**src/rtl/psum_gbf_drain_sink.sv**
```systemverilog
// Receive side of the psum_gbf read-out path: captures returned rows, drops repeat reads,
// buffers them in a show-ahead FIFO and streams them to SRAM with a per-tile address window.
module psum_gbf_drain_sink #(
    parameter int GBF_DATA_BITWIDTH  = 512,
    parameter int GBF_ADDR_BITWIDTH  = 5,
    parameter int DEPTH              = 32,
    parameter int SRAM_ADDR_BITWIDTH = 16,
    parameter int FIFO_DEPTH         = 4
) (
    input  logic                          clk,
    input  logic                          reset,
    input  logic                          gbf_r_en,
    input  logic [GBF_ADDR_BITWIDTH-1:0]  gbf_r_addr,
    input  logic [GBF_DATA_BITWIDTH-1:0]  gbf_r_data,
    input  logic                          conv_finish,
    input  logic                          sram_ready,
    output logic                          sram_w_en,
    output logic [SRAM_ADDR_BITWIDTH-1:0] sram_w_addr,
    output logic [GBF_DATA_BITWIDTH-1:0]  sram_w_data,
    output logic                          tile_done,
    output logic [SRAM_ADDR_BITWIDTH-1:0] tile_count,
    output logic                          drain_busy,
    output logic                          overflow,
    output logic                          conv_done
);
    localparam int PTR_W = $clog2(FIFO_DEPTH);
    localparam logic [GBF_ADDR_BITWIDTH-1:0]  LAST_ROW = GBF_ADDR_BITWIDTH'(DEPTH - 1);
    localparam logic [PTR_W:0]                FULL_CNT = (PTR_W + 1)'(FIFO_DEPTH);
    localparam logic [SRAM_ADDR_BITWIDTH-1:0] DEPTH_S  = SRAM_ADDR_BITWIDTH'(DEPTH);

    typedef enum logic [1:0] {IDLE, COLLECT, DRAIN, DONE} state_t;
    state_t state, state_nxt;

    logic                         cap_v, prv_v, last_valid, fin_seen;
    logic [GBF_ADDR_BITWIDTH-1:0] cap_addr, prv_addr, last_addr, head_addr;
    logic [GBF_ADDR_BITWIDTH-1:0] fifo_addr [FIFO_DEPTH];
    logic [GBF_DATA_BITWIDTH-1:0] fifo_data [FIFO_DEPTH];
    logic [PTR_W:0]               wr_ptr, rd_ptr, count;
    logic                         empty, full, accept, push, pop, head_last;

    assign count     = wr_ptr - rd_ptr;
    assign empty     = (count == '0);
    assign full      = (count == FULL_CNT);
    assign head_addr = fifo_addr[rd_ptr[PTR_W-1:0]];
    assign head_last = (head_addr == LAST_ROW);

    // The controller holds each address for two enables, so a capture repeating the one
    // just before it is always a duplicate, even right after the last row cleared last_valid.
    assign accept = cap_v && (state != DONE)
                 && (!last_valid || (cap_addr != last_addr))
                 && !(prv_v && (prv_addr == cap_addr));
    assign pop    = !empty && sram_ready;
    assign push   = accept && (!full || pop);

    always_ff @(posedge clk or posedge reset) begin
        if (reset) begin
            cap_v      <= 1'b0;
            cap_addr   <= '0;
            prv_v      <= 1'b0;
            prv_addr   <= '0;
            last_valid <= 1'b0;
            last_addr  <= '0;
        end else begin
            cap_v    <= gbf_r_en;
            cap_addr <= gbf_r_addr;
            prv_v    <= cap_v;
            prv_addr <= cap_addr;
            if (accept) begin
                last_addr  <= cap_addr;
                last_valid <= (cap_addr != LAST_ROW);
            end
        end
    end

    always_ff @(posedge clk) begin
        if (push) begin
            fifo_addr[wr_ptr[PTR_W-1:0]] <= cap_addr;
            fifo_data[wr_ptr[PTR_W-1:0]] <= gbf_r_data;
        end
    end

    always_ff @(posedge clk or posedge reset) begin
        if (reset) begin
            wr_ptr     <= '0;
            rd_ptr     <= '0;
            overflow   <= 1'b0;
            tile_count <= '0;
            tile_done  <= 1'b0;
            fin_seen   <= 1'b0;
            state      <= IDLE;
        end else begin
            if (push) wr_ptr <= wr_ptr + 1'b1;
            if (pop)  rd_ptr <= rd_ptr + 1'b1;
            if (accept && !push) overflow <= 1'b1;
            if (pop && head_last) tile_count <= tile_count + SRAM_ADDR_BITWIDTH'(1);
            tile_done <= pop && head_last;
            if (conv_finish && (state == COLLECT || state == DRAIN)) fin_seen <= 1'b1;
            state <= state_nxt;
        end
    end

    always_comb begin
        state_nxt = state;
        unique case (state)
            IDLE: begin
                if (accept)
                    state_nxt = (cap_addr == LAST_ROW) ? DRAIN : COLLECT;
                else if (empty && (conv_finish || fin_seen))
                    state_nxt = DONE;
            end
            COLLECT: if (accept && cap_addr == LAST_ROW) state_nxt = DRAIN;
            // Leftover entries or a fresh capture mean the next tile has already started.
            DRAIN: if (pop && head_last) state_nxt = (count > 1 || accept) ? COLLECT : IDLE;
            DONE: state_nxt = DONE;
            default: state_nxt = IDLE;
        endcase
    end

    // Tile base comes from the pop-side count so early next-tile entries land correctly.
    assign sram_w_en   = !empty;
    assign sram_w_data = empty ? '0 : fifo_data[rd_ptr[PTR_W-1:0]];
    assign sram_w_addr = empty ? '0 : tile_count * DEPTH_S + SRAM_ADDR_BITWIDTH'(head_addr);
    assign drain_busy  = (state == COLLECT) || (state == DRAIN) || !empty;
    assign conv_done   = (state == DONE);
endmodule

```
**config.mk**
```make
export PLATFORM = asap7
export DESIGN_NAME = psum_gbf_drain_sink
export DESIGN_NICKNAME = d
export VERILOG_FILES = /design/src/rtl/psum_gbf_drain_sink.sv
export SDC_FILE = /design/constraint.sdc
export NUM_CORES = 2
export LEC_CHECK = 0
export ABC_CLOCK_PERIOD_IN_PS = 431
export BUFFER_PORTS_ARGS = -buffer_cell BUFx4_ASAP7_75t_R
export CAP_MARGIN = 20
export CORE_MARGIN = 1
export CORE_UTILIZATION = 54
export CORNER = BC
export DETAILED_ROUTE_END_ITERATION = 10
export GPL_TIMING_DRIVEN = 0
export HOLD_SLACK_MARGIN = 3.0
export PLACE_DENSITY_LB_ADDON = 0.25
export SETUP_SLACK_MARGIN = 20.0
export SYNTH_ARGS = -nofsm -noshare
export SYNTH_HDL_FRONTEND = slang
export SYNTH_SLANG_ARGS = --single-unit
```
**constraint.sdc**
```tcl
# times in ps, capacitances in fF
create_clock -name clk -period 431 [get_ports clk]
set_input_delay 86.2 -clock clk [delete_from_list [all_inputs] [get_ports clk]]
set_output_delay 86.2 -clock clk [all_outputs]
set_load 2 [all_outputs]
```
### After elaboration in Yosys (flattened, before gate mapping)

Memories as Yosys holds them, arrays and structs flattened.
Cells that the tools add are included.

| word-level totals | value |
|---|---|
| flip-flop bits (word level) | 45 |
| RAM bits | 2,068 |
| input port bits | 522 |
| memories kept | 2 |

Memory list:

| name | words | bits a word | read ports | clocked after memory_dff | wr ports | RTL line | text |
|---|---|---|---|---|---|---|---|
| fifo_data | 4 | 512 | 1 | 0 | 1 | 37 | `logic [GBF_DATA_BITWIDTH-1:0] fifo_data [FIFO_DEPTH];` |
| fifo_addr | 4 | 5 | 1 | 0 | 1 | 36 | `logic [GBF_ADDR_BITWIDTH-1:0] fifo_addr [FIFO_DEPTH];` |

| cells by class | value |
|---|---|
| $add $sub $neg | 5 |
| magnitude comparators | 1 |
| eq/ne operators | 13 |
| muxes and demuxes | 11 |
| reductions and logical operators | 25 |

Operators with widths:

| cell | number |
|---|---|
| two-way mux 512 bit | 1 |
| adder 16 x 1 -> 16 bit (second input constant) | 1 |
| adder 16 x 5 -> 16 bit | 1 |
| two-way mux 16 bit | 1 |
| logical AND 1 bit | 11 |
| == test 5 bit (second input constant) | 2 |
| two-way mux 2 bit | 5 |
| case mux 2 bit (4 select lines) | 1 |
| adder 3 x 1 -> 3 bit (second input constant) | 2 |
| logical OR 1 bit | 6 |
| == test 5 bit | 1 |
| zero test 1 bit | 5 |
| inequality test 5 bit | 1 |
| inequality test 5 bit (second input constant) | 1 |
| == test 2 bit (second input constant) | 2 |
| inequality test 2 bit (second input constant) | 2 |
| == test 3 bit (second input constant) | 1 |
| > comparator 3 x 1 -> 1 bit (second input constant) | 1 |
| zero test 3 bit | 1 |
| two-way mux 1 bit | 3 |
| inequality test 3 bit (second input constant) | 1 |
| AND reduction 3 bit | 1 |
| subtractor 3 bit | 1 |
| == test 2 x 1 -> 1 bit (second input constant) | 1 |
| 2 further kinds | 2 |

### Depth between registers and ports, before layout

| depth | value |
|---|---|
| depth in word-level cells | 8 |
| mapped depth | 15 |

### Worst setup path after synthesis

OpenSTA, ideal clock, no wires.

| timing | value |
|---|---|
| path type | register -> output |
| start | reg rd_ptr[1] |
| end | out sram_w_data[382] |
| arrival | 341.2 ps |
| required time | 344.8 ps |
| slack | 3.6 ps |
| cell stages (with the launch flop) | 14 |
| path buffers | 6 |
| cell sequence | DFFASRHQNx1 > BUFx2 > INVx1 > BUFx2 > BUFx2 > FAx1 > XOR2x2 > XNOR2x2 > NOR3x1 > INVx2 > BUFx2 > BUFx2 > BUFx2 > OA21x2 |

| on the way | value |
|---|---|
| cells in the longest elaborated chain, start to end | 3 |
| elaborated cells on any way between the ends | 4 |

Ends and longest elaborated chain:

| element | RTL line | text |
|---|---|---|
| start: declaration | 38 | `logic [PTR_W:0] wr_ptr, rd_ptr, count;` |
| start signal: assignment | 93 | `if (pop) rd_ptr <= rd_ptr + 1'b1;` |
| subtractor 3 bit | 41 | `assign count = wr_ptr - rd_ptr;` |
| zero test 3 bit | 42 | `assign empty = (count == '0);` |
| two-way mux 512 bit * | 121 | `assign sram_w_data = empty ? '0 : fifo_data[rd_ptr[PTR_W-1:0]];` |
| end: declaration | 19 | `output logic [GBF_DATA_BITWIDTH-1:0] sram_w_data,` |

Every way passes the cells marked *; elsewhere a longest branch is shown, timed or not.

### Worst setup path after layout

| timing | value |
|---|---|
| start | reg rd_ptr[0] |
| end | out sram_w_data[84] |

The elaborated chain is that of the path after synthesis.

==> summary.txt <==
Pwr
  – P_leak: 1065 nW
  – PwrDens: 30750 mW/mm2
  – Maximum VDD drop: 10.47 mV

Finish
  – Number of fill cells: 12526
  – Layout cell share with drive strength beyond 1: 0.4149
  – Area Overhead vs Synth: 17.43%
  – Final #Nets: 13089
  – Antenna Cells: 0

Route
  – Average wire per standard cell: 2.901 um
  – Iteration-0 DRC Markers: 1998
  – # DRC: 0
  – DR pass1 iterations: 5
  – DRT antenna net count: 0
  – DR vias/cell: 7.872
  – Total number of vias: 104039
  – Wirelength, routed: 38350 um

Floorplan
  – Die span in x: 52.53 um
  – Die Span Y: 52.53 um
  – Core area: 0.002536 mm2
  – Total die area: 0.002759 mm2
  – Row cnt: 186
  – Top Ports: 1071
  – Initial Utilization: 0.5437

STA
  – Ratio of final minimum period to clock period: 1.140
  – Fin. Hold Viols: 0
  – Minimum hold slack: 15.78 ps
  – Fin. max-slew vios: 0
  – Setup TNS: -25638 ps
  – # setup viols final: 526
  – Final worst slack: -60.49 ps
  – Slew HR: 0.7157
  – RSZ-0062 raised after global routing: true
  – Worst Tran Pin Value: 90.97 ps
  – Max Clock Freq: 2035 MHz
  – Minimum clock period: 491.5 ps
  – Clock Skew: 15.20 ps

Placement
  – Gpl congestion: 0.6061
  – DP Wirelength: 28060 um
  – PortBufs: 1070

Logic synthesis
  – Synthesized area: 0.001379 mm2
  – Yosys top cell by area: DFFHQNx1
  – Netlist cell types: 35
  – Main flop type after synthesis: DFFHQNx1
  – Syn Inst Count: 10895
  – #FFs+latches synth: 2113
  – Part of the Yosys area used for sequential elements: 0.4498
  – Share of the synthesized area in the top cell type: 0.4374
  – Async SR Flop Fraction: 0.02130
  – Syn_area_per_cell: 0.1265 um2
  – Count leader, synth: DFFHQNx1
  – Ys Warns: 1
  – Commonest cells post-synth: 2068 x DFFHQNx1, 2052 x AO21x1, 1066 x AND2x2
  – Synth area leaders: DFFHQNx1 44%, AO21x1 13%, OA211x2 8.7%

Setup path
  – Cells along the critical path: BUFx6f, INVx4, BUFx6f, AND2x4, FAx1, XOR2x2, XNOR2x2, NOR3x2, INVx5, BUFx12f, BUFx12f, BUFx12f, OA21x2, BUFx6f
  – Critical Path RT: 345 ps
  – CP max-delay cell: DFFASRHQNx1
  – Critical Path Source Type: flip-flop
  – Slowest stage delay, CP: 46 ps
  – Setup Crit Path Kind: flip-flop to output port
  – Critical path endpoint category: output port
  – CP max FO: 6
  – Crit path arrival time: 405 ps

GRT
  – First-pass GRT wire length: 55450 um
  – Largest net degree at the start of global routing: 27
  – Vias in the first global route: 94279
  – GRT Overall Usage: 0.1595
  – Grt total ovfl: 0

Clock network
  – Clock tree buffer depth: 3
  – Num CTS Buffers: 107
  – H-tree depth reported by CTS: 3
  – Worst skew pair latency: 91 ps
  – Clock sinks: 2113
  – CTS tree: done
  – Root buf cell: BUFx16f
  – Clock transition at the registers of the reported paths: 23 ps

Hold path
  – Class of the worst hold path: input port to flip-flop

Run status
  – Status: complete, but fails checks
  – Failing checks: setup timing

Run
  – Max Cap Viol: 0
==> per-stage QoR <==
stage          instance area [um2]  total power [mW]  setup WS (ps)  cells    util
3_3_place_gp                  1506             40.91         -99.40  12569  0.5940
2_1_floorplan                 1381             33.25          19.99  10939       -
4_1_cts                       1611             49.07         -70.91  13196  0.6354
5_1_grt                       1619             51.01         -78.23  13217  0.6385
6_report                      1619             49.78         -60.49  13217  0.6385
3_5_place_dp                  1507             41.14         -99.84  12571  0.5942
==> placed cells by master, fill, tap and decap left out, drive strengths merged, types with 4 or more instances in the layout <==
master and count:
AND2 1066, OR2 4, OR3 6, OA21 528, BUF 2547, AND3 8, NOR2 1035, AND5 8
INV 1095, AOI21 23, AO21 2052, NAND2 1042, OA211 1026, AO211 8, TIEHI 45, AND4 6
DFFHQN 2068, XOR2 5, XNOR2 26, DFFASRHQN 45
==> logic make-up (layout without fill, tap and decap cells) <==
| logic type | count (synthesis) | in the layout | synth area share |
|---|---|---|---|
| AO/OA/AOI/OAI | 3640 | 3640 | 0.2597 |
| AND/OR/NAND/NOR | 3182 | 3182 | 0.2025 |
| adder cells (fa/ha/maj) | 1 | 1 | 0.0001481 |
| buffers and inverters | 1927 | 3645 | 0.08426 |
| other | 1 | 45 | 0.00003173 |
| XOR/XNOR | 31 | 31 | 0.003617 |
| flip-flops | 2113 | 2113 | 0.4498 |
==> where the power goes <==
part           switching (mW)  leakage (nW)  internal (mW)
clock network            2.75          63.3           4.16
registers                2.16           322           13.9
logic                    11.7           679           15.1
total                    16.6          1060           33.1
==> worst max-delay path, delay by kind of cell, from the launching register on <==
kind	cells	cell delay [ps]
simple gates	2	29
xor+xnor	2	61
buf+inv	8	118
flops	1	46
compound gates	1	14
fa+ha+maj	1	17
==> layer usage <==
metal	part of all wire	GRT usage	routed length (um)	up-vias
M1	-	-	-	38880
M2	0.34	0.3566	13100	56108
M3	0.47	0.3174	17900	7928
M4	0.14	0.05705	5300	1099
M5	0.053	0.05170	2028	20
M6	0.00029	0	11	4
M7	0.000026	0	1	-
==> cell type report <==
| cell class | instances | area, um2 | area share |
|---|---|---|---|
| multi-input combinational | 6854 | 642.6 | 0.3969 |
| sequential | 2113 | 620.1 | 0.3830 |
| timing repair buffer | 1518 | 151.9 | 0.09383 |
| buffer | 864 | 76.25 | 0.04710 |
| clock buffer | 165 | 59.17 | 0.03655 |
| inverter | 1063 | 46.67 | 0.02883 |
| tap | 560 | 16.33 | 0.01009 |
| clock inverter | 35 | 4.024 | 0.002486 |
| tie | 45 | 1.968 | 0.001216 |
==> flip-flops by register name, indices dropped and copies added (netlist names), 2 cells and up <==
name        count
wr_ptr          3
fifo_addr      20
rd_ptr          3
prv_addr        5
tile_count     16
cap_addr        5
state           2
fifo_data    2048
last_addr       5
==> path summary, 6_finish.rpt <==
check	startpoint	endpoint	slack (ps)	cells after the start
setup / recovery	rd_ptr[0]	sram_w_data[84]	-60	14
hold / removal	gbf_r_data[29]	fifo_data[0][29]	16	2
setup reg to reg	rd_ptr[0]	fifo_data[1][398]	25	15
hold reg to reg	fifo_addr[2][0]	fifo_addr[2][0]	36	1
max in group asynchronous	reset	overflow	310	5
min in group asynchronous	reset	tile_count[2]	25	3
==> timing repair <==
action / CTS / global route
hold buffers: 403 / 0
setup buffers: 15 / 14
pin swaps: 4 / 3
gates cloned: 7 / 7
resized for setup: 363 / 171
hold endpoints to repair: 731 / 0
endpoints found under the setup margin: 2573 / 963
Power figures use the tool's default switching activity.
